### config.mk
export PLATFORM = ihp-sg13g2
export DESIGN_NAME = seq_magnitude_comparator_flat
export DESIGN_NICKNAME = d
export VERILOG_FILES = /design/src/rtl/seq_magnitude_comparator_pkg.sv /design/src/rtl/seq_magnitude_comparator_if.sv /design/src/rtl/seq_magnitude_comparator_digit_compare.sv /design/src/rtl/seq_magnitude_comparator.sv /design/src/flat_wrapper.sv
export SDC_FILE = /design/constraint.sdc
export NUM_CORES = 1
export LEC_CHECK = 0
export BUFFER_PORTS_ARGS = -buffer_cell sg13g2_buf_2
export CORE_ASPECT_RATIO = 1.4
export CORE_MARGIN = 17
export CORE_UTILIZATION = 55
export DETAILED_ROUTE_END_ITERATION = 7
export GPL_TIMING_DRIVEN = 0
export PLACE_DENSITY = 0.81
export SETUP_SLACK_MARGIN = 0.3
export SKIP_LAST_GASP = 1
export SLEW_MARGIN = 20
export SYNTH_ARGS = -nofsm -noshare
export SYNTH_HDL_FRONTEND = slang
export SYNTH_SLANG_ARGS = --single-unit
### constraint.sdc
create_clock -name clk -period 1.46 [get_ports clk]
set_input_delay 0.292 -clock clk [delete_from_list [all_inputs] [get_ports clk]]
set_output_delay 0.292 -clock clk [all_outputs]
set_load 0.05 [all_outputs]
### src/rtl/seq_magnitude_comparator_pkg.sv
// Shared types and constants for the sequential magnitude comparator.
//   state_t        : controller state encoding (IDLE, COMPARE, DONE)
//   RES_GT/EQ/LT   : bit positions of the one-hot result vector
package seq_cmp_pkg;

  typedef enum logic [1:0] {
    IDLE,
    COMPARE,
    DONE
  } state_t;

  localparam int unsigned RES_GT = 2;
  localparam int unsigned RES_EQ = 1;
  localparam int unsigned RES_LT = 0;

  typedef logic [2:0] result_t;

endpackage

### src/rtl/seq_magnitude_comparator_if.sv
// Handshake bundle for seq_magnitude_comparator.
//   in_valid/in_ready   : operand handshake (a, b, signed_mode)
//   out_valid/out_ready : result handshake (gt, eq, lt, one-hot)
// modport master : producer/consumer side (testbench or upstream logic)
// modport slave  : the comparator itself
interface seq_magnitude_comparator_if #(
  parameter int unsigned WIDTH = 16
);

  logic             in_valid;
  logic             in_ready;
  logic [WIDTH-1:0] a;
  logic [WIDTH-1:0] b;
  logic             signed_mode;
  logic             out_valid;
  logic             out_ready;
  logic             gt;
  logic             eq;
  logic             lt;

  modport master (
    output in_valid, a, b, signed_mode, out_ready,
    input  in_ready, out_valid, gt, eq, lt
  );

  modport slave (
    input  in_valid, a, b, signed_mode, out_ready,
    output in_ready, out_valid, gt, eq, lt
  );

endinterface

### src/rtl/seq_magnitude_comparator_digit_compare.sv
// Combinational unsigned compare of one DIGIT-bit slice.
//   i_a, i_b : digit of operand A / B
//   o_gt     : i_a > i_b
//   o_lt     : i_a < i_b   (neither set means the digits are equal)
module digit_compare #(
  parameter int unsigned DIGIT = 4
) (
  input  logic [DIGIT-1:0] i_a,
  input  logic [DIGIT-1:0] i_b,
  output logic             o_gt,
  output logic             o_lt
);

  assign o_gt = (i_a > i_b);
  assign o_lt = (i_a < i_b);

endmodule

### src/rtl/seq_magnitude_comparator.sv
// Multi-cycle magnitude comparator: walks operands MSB digit first, DIGIT
// bits per cycle, stopping at the first differing digit.
//   clk : rising-edge clock
//   rst : asynchronous active-high reset
//   bus : seq_magnitude_comparator_if.slave (operand and result handshakes)
module seq_magnitude_comparator
  import seq_cmp_pkg::*;
#(
  parameter int unsigned WIDTH = 16,
  parameter int unsigned DIGIT = 4
) (
  input  logic                          clk,
  input  logic                          rst,
  seq_magnitude_comparator_if.slave     bus
);

  localparam int unsigned NUM_DIGITS = WIDTH / DIGIT;
  localparam int unsigned IDX_W      = (NUM_DIGITS > 1) ? $clog2(NUM_DIGITS) : 1;

  state_t             r_state;
  logic [WIDTH-1:0]   r_a;
  logic [WIDTH-1:0]   r_b;
  logic [IDX_W-1:0]   r_idx;
  result_t            r_res;

  logic [WIDTH-1:0]   w_flip;
  logic [31:0]        w_base;
  logic [DIGIT-1:0]   w_dig_a;
  logic [DIGIT-1:0]   w_dig_b;
  logic               w_gt;
  logic               w_lt;

  // Inverting the sign bit maps two's-complement ordering onto unsigned
  // ordering, so the digit walk itself is always unsigned.
  assign w_flip  = {bus.signed_mode, {(WIDTH-1){1'b0}}};

  assign w_base  = 32'(r_idx) * DIGIT;
  assign w_dig_a = r_a[w_base +: DIGIT];
  assign w_dig_b = r_b[w_base +: DIGIT];

  digit_compare #(
    .DIGIT (DIGIT)
  ) u_digit_compare (
    .i_a  (w_dig_a),
    .i_b  (w_dig_b),
    .o_gt (w_gt),
    .o_lt (w_lt)
  );

  always_ff @(posedge clk or posedge rst) begin
    if (rst) begin
      r_state <= IDLE;
      r_a     <= '0;
      r_b     <= '0;
      r_idx   <= '0;
      r_res   <= '0;
    end else begin
      case (r_state)
        IDLE: begin
          if (bus.in_valid) begin
            r_a     <= bus.a ^ w_flip;
            r_b     <= bus.b ^ w_flip;
            r_idx   <= IDX_W'(NUM_DIGITS - 1);
            r_res   <= '0;
            r_state <= COMPARE;
          end
        end
        COMPARE: begin
          if (w_gt) begin
            r_res[RES_GT] <= 1'b1;
            r_state       <= DONE;
          end else if (w_lt) begin
            r_res[RES_LT] <= 1'b1;
            r_state       <= DONE;
          end else if (r_idx == '0) begin
            r_res[RES_EQ] <= 1'b1;
            r_state       <= DONE;
          end else begin
            r_idx <= r_idx - 1'b1;
          end
        end
        DONE: begin
          if (bus.out_ready) begin
            r_res   <= '0;
            r_state <= IDLE;
          end
        end
        default: r_state <= IDLE;
      endcase
    end
  end

  assign bus.in_ready  = (r_state == IDLE);
  assign bus.out_valid = (r_state == DONE);
  assign bus.gt        = r_res[RES_GT];
  assign bus.eq        = r_res[RES_EQ];
  assign bus.lt        = r_res[RES_LT];

endmodule

### src/flat_wrapper.sv
// flat-port wrapper written by rule: the top's interface ports become plain ports
module seq_magnitude_comparator_flat import seq_cmp_pkg::*;
#(
  parameter int unsigned WIDTH = 16,
  parameter int unsigned DIGIT = 4
)
  (clk, rst, bus_in_valid, bus_a, bus_b, bus_signed_mode, bus_out_ready, bus_in_ready, bus_out_valid, bus_gt, bus_eq, bus_lt);
  seq_magnitude_comparator_if #(.WIDTH(WIDTH)) bus_i ();
  input  logic clk;
  input  logic rst;
  input wire logic [$bits(bus_i.in_valid)-1:0] bus_in_valid;
  input wire logic [$bits(bus_i.a)-1:0] bus_a;
  input wire logic [$bits(bus_i.b)-1:0] bus_b;
  input wire logic [$bits(bus_i.signed_mode)-1:0] bus_signed_mode;
  input wire logic [$bits(bus_i.out_ready)-1:0] bus_out_ready;
  output wire logic [$bits(bus_i.in_ready)-1:0] bus_in_ready;
  output wire logic [$bits(bus_i.out_valid)-1:0] bus_out_valid;
  output wire logic [$bits(bus_i.gt)-1:0] bus_gt;
  output wire logic [$bits(bus_i.eq)-1:0] bus_eq;
  output wire logic [$bits(bus_i.lt)-1:0] bus_lt;
  assign bus_i.in_valid = bus_in_valid;
  assign bus_i.a = bus_a;
  assign bus_i.b = bus_b;
  assign bus_i.signed_mode = bus_signed_mode;
  assign bus_i.out_ready = bus_out_ready;
  assign bus_in_ready = bus_i.in_ready;
  assign bus_out_valid = bus_i.out_valid;
  assign bus_gt = bus_i.gt;
  assign bus_eq = bus_i.eq;
  assign bus_lt = bus_i.lt;
  seq_magnitude_comparator #(.WIDTH(WIDTH), .DIGIT(DIGIT)) u_core (.clk(clk), .rst(rst), .bus(bus_i));
endmodule
# ---- Word-level counts from Yosys, hierarchy flattened
# Cells that the tools add are included.
# Widths: inputs -> output; s select.
dict set report word_totals {
  regBits 39
  elab_cells 54
  in_bits 37
  out_inout_bits 5
}
dict set report op_classes {
  n_eq_ne 11
  bitwise 2
  n_mux 19
  magnitude_cmp 2
  n_shift 2
  add_sub_neg 1
  n_reduce_logical 10
}
# operator count
set ops {}
lappend ops {{$shiftx 16x5->4} 2}
lappend ops {{$xor 16x16->16} 2}
lappend ops {{$mux 2} 10}
lappend ops {{$ne 2x2->1 const B} 7}
lappend ops {{$reduce_and 5->1} 2}
lappend ops {{$pmux 3 s3} 1}
lappend ops {{$mux 3} 2}
lappend ops {{$pmux 2 s3} 1}
lappend ops {{$reduce_and 6->1} 1}
lappend ops {{$gt 4x4->1} 1}
lappend ops {{$logic_not 2->1} 2}
lappend ops {{$lt 4x4->1} 1}
lappend ops {{$mux 1} 4}
lappend ops {{$ne 4x3->1 const B} 1}
lappend ops {{$pmux 2 s2} 1}
lappend ops {{$reduce_and 4->1} 1}
lappend ops {{$reduce_and 3->1} 1}
lappend ops {{$reduce_bool 3->1} 1}
lappend ops {{$eq 2x1->1 const B} 1}
lappend ops {{$eq 2x2->1 const B} 1}
lappend ops {{$ne 2x1->1 const B} 1}
lappend ops {{$reduce_and 2->1} 1}
lappend ops {{$reduce_bool 2->1} 1}
lappend ops {{$sub 2x1->2 const B} 1}

# ---- Depth between registers and ports, before layout
# Gate-level depths: netlist (run 1).
dict set report logic_depth {
  depth_word 5
  mapped_depth 8
  mapped_depth_nobuf 6
}

# ---- Cells and area by module
# From an unflattened synthesis (run 1), not the netlist that was laid out.
dict set report unflattened {
  cells_unflattened 135
  area_unflattened_um2 3387.4
}
# module cells_per_inst seq_area_each_um2 instances area_per_inst_um2
set modules_own_cells {}
lappend modules_own_cells {seq_magnitude_comparator 119 1910.6 1 3218.7}
lappend modules_own_cells {digit_compare 16 0.0 1 168.7}

# ---- Worst setup path before layout (run 1)
# No wires, ideal clock.
dict set report synth_timing {
  path_kind {register -> register}
  from {register u_core.r_state[1]}
  to {register u_core.r_a[12]}
  setup_time_ps 118
  t_required_ps 1342
  path_buffers 2
  t_arrival_ps 1229
  path_stages_with_launch 6
  path_slack_ps 113
  period_less_slack_ps 1347
  cell_sequence {dfrbpq_1 > nor2_1 > nand2_1 > buf_1 > buf_1 > mux2_1}
}
dict set report synth_between {
  elab_chain_len 2
}
# item line_no
set synth_lines {}
lappend synth_lines {{start, declared} seq_magnitude_comparator.sv:20} ;# state_t r_state;
lappend synth_lines {{start signal, assigned} seq_magnitude_comparator.sv:52} ;# r_state <= IDLE;
lappend synth_lines {{start signal, assigned} seq_magnitude_comparator.sv:65} ;# r_state <= COMPARE;
lappend synth_lines {{start signal, assigned} seq_magnitude_comparator.sv:71} ;# r_state <= DONE;
lappend synth_lines {{$logic_not 2->1} -}
lappend synth_lines {{named net bus_in_ready} flat_wrapper.sv:16} ;# output wire logic [$bits(bus_i.in_ready)-1:0] bus_in_ready;
lappend synth_lines {{$reduce_and 2->1 (no source line)} -}
lappend synth_lines {{end signal, assigned} seq_magnitude_comparator.sv:61} ;# r_a <= bus.a ^ w_flip;
lappend synth_lines {{end, declared} seq_magnitude_comparator.sv:21} ;# logic [WIDTH-1:0] r_a;
# The timed path passes the listed nets, and every way through them passes these cells.
# A chain may end at the register's enable or synchronous reset.

# ---- Final worst setup path (run 1)
dict set report layout_timing {
  from {register u_core.r_idx[0]}
  to {register u_core.r_res[2]}
}
dict set report layout_between {
  elab_chain_len 4
  word_cells_on_any_way 5
  cone_classes {order compare: 1; eq/ne: 1; shift: 2; reduce/logical: 1}
}
# item line_no
set layout_lines {}
lappend layout_lines {{start, declared} seq_magnitude_comparator.sv:23} ;# logic [IDX_W-1:0] r_idx;
lappend layout_lines {{start signal, assigned} seq_magnitude_comparator.sv:63} ;# r_idx <= IDX_W'(NUM_DIGITS - 1);
lappend layout_lines {{start signal, assigned} seq_magnitude_comparator.sv:79} ;# r_idx <= r_idx - 1'b1;
lappend layout_lines {{$shiftx 16x5->4, on equally long branches} {seq_magnitude_comparator.sv:38, seq_magnitude_comparator.sv:39}}
lappend layout_lines {{$gt 4x4->1 (*)} seq_magnitude_comparator_digit_compare.sv:14} ;# assign o_gt = (i_a > i_b);
lappend layout_lines {{$ne 2x2->1 (no source line) (*)} -}
lappend layout_lines {{$reduce_and 4->1 (no source line) (*)} -}
lappend layout_lines {{end signal, assigned} seq_magnitude_comparator.sv:56} ;# r_res <= '0;
lappend layout_lines {{end signal, assigned} seq_magnitude_comparator.sv:64} ;# r_res <= '0;
lappend layout_lines {{end signal, assigned by index} seq_magnitude_comparator.sv:70} ;# r_res[RES_GT] <= 1'b1;
lappend layout_lines {{end, declared} seq_magnitude_comparator.sv:24} ;# result_t r_res;
# Every way passes the cells marked *; elsewhere a longest branch is shown, timed or not.

==> run_results.csv, run 1 <==
group,metric,value,unit
finish,syn_to_final_growth,28.5,%
global_route,antenna_found_initial,0,
synthesis,avgSynthCellArea,24.3,um2
placed_design,place_inst,197,
floorplanning,die_h,128,um
synthesis,netlist_area,3490,um2
sta,slew_headroom,90.8,%
power_and_ir_drop,power.density,969,nW/um2
drt,drt-wirelength-per-cell,29.5,um
floorplanning,io_pins,42,
synthesis,synth_cell_type_count,21,
power_and_ir_drop,p_leak,139,nW
synthesis,yosysSeqAreaShare,54.7,%
clocking,clk_pin_slew,50,ps
clocking,cts_buffers,9,
placed_design,port_buffers,41,
synthesis,yosysTopAreaCell,"dfrbpq_1",
sta,final_hold_viol_count,0,
sta,fin_skew,5.20,ps
sta,period_share,94.9,%
finish,fillerInstances,233,
clocking,cts_tree,"done",
global_route,track_usage,7.63,%
sta,report.final.slew_viol_count,0,
drt,wl,6730,um
synthesis,synth_area_leaders,"dfrbpq_1 55%, mux2_1 16%, mux4_1 8.7%",
synthesis,synth_nets,181,
clocking,cts-root-buf,"buf_4",
power_and_ir_drop,max-vdd-ir-drop,8.20,mV
floorplanning,dieArea,13000,um2
sta,period_needed,1390,ps
sta,finalSetupViolations,0,
synthesis,yosys_register_bits,39,
placed_design,detailed_place_hpwl,4850,um
power_and_ir_drop,p_total,4.35,mW
setup_path,crit_fanout,5,
worst_hold_path,hold_path_class,"primary input to flip-flop",
floorplanning,initial_utilization,57.7,%
setup_path,crit_arrival,1500,ps
global_route,grt_max_degree,9,
setup_path,path_class,"flip-flop to flip-flop",
synthesis,synth_top_area_share,54.7,%
drt,drt_iter0_drc,87,
sta,finalWorstSetupSlack,74.2,ps
floorplanning,rows,24,
sta,holdWs,249,ps
finish,design_area,4490,um2
drt,via_per_inst,6.14,
finish,fin_util,74.2,%
sta,finalSetupTns,0,ps
setup_path,required,1570,ps
placed_design,placed_area,3960,um2
setup_path,crit_path_end_kind,"flip-flop",
finish,layout_common_cells,"46 x buf_2, 35 x dfrbpq_1, 31 x mux2_1, 23 x buf_1, 12 x buf_4",
global_route,grt_pass1_vias,1449,
floorplanning,core-area,6050,um2
finish,nNetsFinal,260,
sta,rsz0062_at_grt,"true",
setup_path,start_kind,"flip-flop",
drt,ant_nets,0,
sta,drv_fanout,0,
global_route,grt_pass1_wl,10300,um
drt,drc,0,
drt,route.metal4.wl,256,um
clocking,clk_latency,230,ps
clocking,clock_path_buffers,2,
synthesis,ys.warnings.count,1,
finish,final_common_cell,"buf_2",
global_route,grt.overflow.total,0,
synthesis,synthCells,144,
clocking,clkSinkCount,39,
run,drv_cap,0,
drt,route.metal3.wl,2390,um
drt,wl_metal2,4080,um
floorplanning,taps,0,
placed_design,dp_slack,-84.5,ps
drt,first_pass_iters,4,
sta,tightest_slew,232,ps
placed_design,gp_congestion,0.517,
drt,vias,1399,
finish,n_antenna_cell,0,
run_status,status,"finished clean",
finish,final_cells,228,
sta,fmaxAchievable,722,MHz
finish,layout-drive-gt1-share,36.0,%
clocking,cts_max_level,3,
floorplanning,fp.dieW,101,um
-- flip-flops by register name, summed over array words and instances (netlist names) --
name	cells
u_core.r_idx	2
u_core.r_state	2
u_core.r_b	16
u_core.r_res	3
u_core.r_a	16
-- final cells by class --
cell class                      instances  area, um2  area share, %
Clock inverter                          1       5.44          0.121
Timing Repair Buffer                   68        735           16.4
Multi-Input combinational cell         89       1420           31.6
Sequential cell                        39       1920           42.7
Buffer                                  8        194           4.32
Clock buffer                           15        174           3.88
Inverter                                8       45.4           1.01
-- cells in the mapped netlist (all sizes together) --
cell / number
xor2: 4
nor2: 3
mux4: 8
dfrbpq: 39
a21oi: 6
nor2b: 7
a22oi: 4
o21ai: 9
nor3: 1
nor4: 3
xnor2: 3
nand2b: 4
and2: 1
buf: 8
mux2: 31
nand2: 5
inv: 8
-- timing repair --
| item | CTS | global route |
|---|---|---|
| hold buffers | 0 | 0 |
| pin swaps | 6 | 7 |
| setup buffers | 13 | 2 |
| gates resized for setup | 23 | 7 |
| endpoints found under the setup margin | 28 | 28 |
-- power by group --
group	internal (mW)	switching [mW]	total, mW
Clock	0.274	0.248	0.522
Sequential	2.12	0.199	2.32
Combinational	0.845	0.665	1.51
Total	3.24	1.11	4.35
-- path summary, 6_finish.rpt --
path	to	slack [ps]	depth (start not counted)	start
max in group asynchronous	u_core.r_a[1]	640	4	rst
min reg2reg	u_core.r_res[1]	300	2	u_core.r_res[1]
min	u_core.r_a[2]	250	2	bus_a[2]
max	u_core.r_res[2]	70	9	u_core.r_idx[0]
max reg2reg	u_core.r_res[2]	70	9	u_core.r_idx[0]
min in group asynchronous	u_core.r_state[1]	290	2	rst
-- kinds of logic (layout without fill, tap and decap cells) --
family                 Yosys count  after routing  share of synthesized area (%)
AO/OA/AOI/OAI                   19             19                           5.14
XOR/XNOR                         7              7                           2.91
buffers and inverters           16            100                           6.03
flip-flops                      39             39                           54.7
multiplexers                    39             39                           24.8
AND/OR/NAND/NOR                 24             24                           6.39
-- worst max-delay path, stage by stage, from the launching register on --
cell and delay, ps:
dfrbpq_2 190, buf_8 90, buf_8 70, mux4_1 240
buf_1 100, nor2_1 50, o21ai_1 180, a21oi_2 130
nor4_2 130, nand2b_1 90
-- routing by layer --
layer	part of all wire (%)	GRT usage, %
Metal2	61	23.9
Metal3	36	9.08
Metal4	3.8	0.158
Metal5	0	0
Note: power is estimated with default switching activity, not from simulation.
==> inputs of run 2 (changes only) <==
Clock period 1.46 ns to 1.3 ns, I/O delays scaled along.
==> run_results.csv, run 2 (same netlist as run 1, synthesis figures left out) <==
group,metric,value,unit
run_status,status,"complete, but fails checks",
run_status,violations,"negative setup slack",
sta,period_needed,1350,ps
setup_path,reg2reg_from,"u_core.r_idx[1]",
clocking,cts_max_level,3,
clocking,clock_path_buffers,2,
power_and_ir_drop,switching_power,1.27,mW
clocking,cts-root-buf,"buf_4",
setup_path,path_class,"flip-flop to flip-flop",
floorplanning,die_h,128,um
setup_path,crit_arrival,1460,ps
floorplanning,taps,0,
sta,fmaxAchievable,742,MHz
power_and_ir_drop,power_frac_seq,50.7,%
sta,slew_headroom,90.6,%
drt,vias,1392,
drt,first_pass_iters,4,
finish,fillerInstances,243,
setup_path,crit_path_end_kind,"flip-flop",
placed_design,place_inst,197,
floorplanning,fp.dieW,101,um
floorplanning,rows,24,
placed_design,port_buffers,41,
clocking,clk_pin_slew,50,ps
global_route,grt.overflow.total,0,
drt,drc,0,
sta,period_share,104,%
setup_path,cpPeakStageDelay,200,ps
worst_hold_path,hold_path_class,"primary input to flip-flop",
placed_design,gp_congestion,0.512,
global_route,grt_pass1_vias,1468,
floorplanning,dieArea,13000,um2
setup_path,crit_fanout,4,
drt,drt_iter0_drc,87,
floorplanning,core-area,6050,um2
power_and_ir_drop,clkPwrFrac,11.5,%
setup_path,cp_common_cell,"buf_16",
power_and_ir_drop,p_leak,128,nW
clocking,clk_latency,230,ps
finish,n_antenna_cell,0,
sta,fin_skew,8.33,ps
worst_hold_path,hold_path_depth,2,
floorplanning,io_pins,42,
drt,drt-wirelength-per-cell,28.3,um
global_route,grt_max_degree,9,
clocking,cts_hold_buf,0,
sta,rsz0062_at_grt,"true",
power_and_ir_drop,max-vdd-ir-drop,10.8,mV
sta,finalWorstSetupSlack,-47.3,ps
power_and_ir_drop,p_comb_share,37.7,%
clocking,cts_tree,"done",
finish,top_regs,"u_core.r_a: 16 flops, u_core.r_b: 16 flops, u_core.r_res: 3 flops",
setup_path,worstSetupStartpoint,"u_core.r_idx[1]",
finish,final_cells,235,
clocking,cts_buffers,9,
finish,syn_to_final_growth,34.0,%
setup_path,r2r_cells,10,
finish,design_area,4680,um2
setup_path,required,1410,ps
sta,finalSetupViolations,3,
sta,final_hold_viol_count,0,
floorplanning,initial_utilization,57.7,%
power_and_ir_drop,p_total,5.09,mW
worst_hold_path,min_from,"bus_b[11]",
finish,final_common_cell,"buf_2",
setup_path,crit_chain,"buf_16 > buf_16 > buf_16 > mux4_1 > buf_2 > nor2_2 > o21ai_1 > a21oi_2 > nor4_2 > nand2b_1",
sta,report.final.slew_viol_count,0,
finish,layout_common_cells,"45 x buf_2, 36 x dfrbpq_1, 31 x mux2_1, 28 x buf_1, 10 x buf_4",
placed_design,detailed_place_hpwl,4920,um
power_and_ir_drop,power.density,1090,nW/um2
placed_design,dp_slack,-236,ps
placed_design,placed_area,3990,um2
sta,tightest_slew,235,ps
finish,layout-drive-gt1-share,36.6,%
global_route,grt_pass1_wl,10000,um
global_route,track_usage,7.40,%
drt,ant_nets,0,
drt,wl,6640,um
power_and_ir_drop,sw_frac_of_total,24.9,%
setup_path,critPathSlowestCell,"dfrbpq_2",
sta,drv_fanout,0,
power_and_ir_drop,internal_power,3.82,mW
run,drv_cap,0,
drt,via_per_inst,5.92,
global_route,antenna_found_initial,0,
finish,nNetsFinal,267,
clocking,clkSinkCount,39,
setup_path,start_kind,"flip-flop",
run 2: cell types whose count changed in the layout (fill, tap and decap cells not counted), sizes merged:
cell / change
buf: +7
run 2: repair_timing:
item	in CTS	in global routing
resized for setup	23	21
endpoints found under the hold margin	0	0
pin swaps	4	7
endpoints found under the setup margin	39	34
setup buffers	9	13
run 2: area by class of cell:
type                       count  area, um2  share of cell area, %
multi-input combinational     89       1430                   30.5
clock buffer                  15        174                   3.72
inverter                       8       45.4                  0.969
sequential                    39       1920                   40.9
timing repair buffer          75        856                   18.3
buffer                         8        254                   5.43
clock inverter                 1       5.44                  0.116
run 2: per-stage QoR:
step                      util [%]  TNS [ps]  hold WS, ps
final                         77.3     -67.8          223
after global routing          77.3      -405          200
after CTS                     72.1     -17.8          217
after detailed placement      65.9     -3670          288
after global placement        64.4     -36.3          271
after floorplan                  -         0          262
run 2: metal layers:
layer / vias to the layer above / routed length, um / global-route usage [%]
Metal5: - / 0 / 0
Metal1: 736 / - / -
Metal3: 30 / 2480 / 9.95
Metal4: 0 / 187 / 0
Metal2: 626 / 3980 / 21.6
run 2: power by group through the flow:
stage | clock network [mW] | registers (mW) | logic (mW)
after detailed placement | 0 | 2.62 | 1.41
after floorplan | 0 | 2.57 | 1.11
after global routing | 0.650 | 2.63 | 2.06
after CTS | 0.595 | 2.61 | 1.57
final | 0.587 | 2.58 | 1.92
after global placement | 0 | 2.59 | 1.33
run 2: worst paths after layout:
path | to | slack [ps]
max | u_core.r_res[2] | -50
min | u_core.r_b[11] | 220
max reg2reg | u_core.r_res[2] | -50
min reg2reg | u_core.r_res[1] | 300
max in group asynchronous | u_core.r_a[13] | 510
min in group asynchronous | u_core.r_b[4] | 450
run 2: critical path: cells and delay by family (launching register included):
kind | cells | cell delay, ps
buffers and inverters | 4 | 330
and+or+nand+nor | 3 | 280
AOI/OAI and AO/OA | 2 | 280
DFF | 1 | 200
muxes | 1 | 140
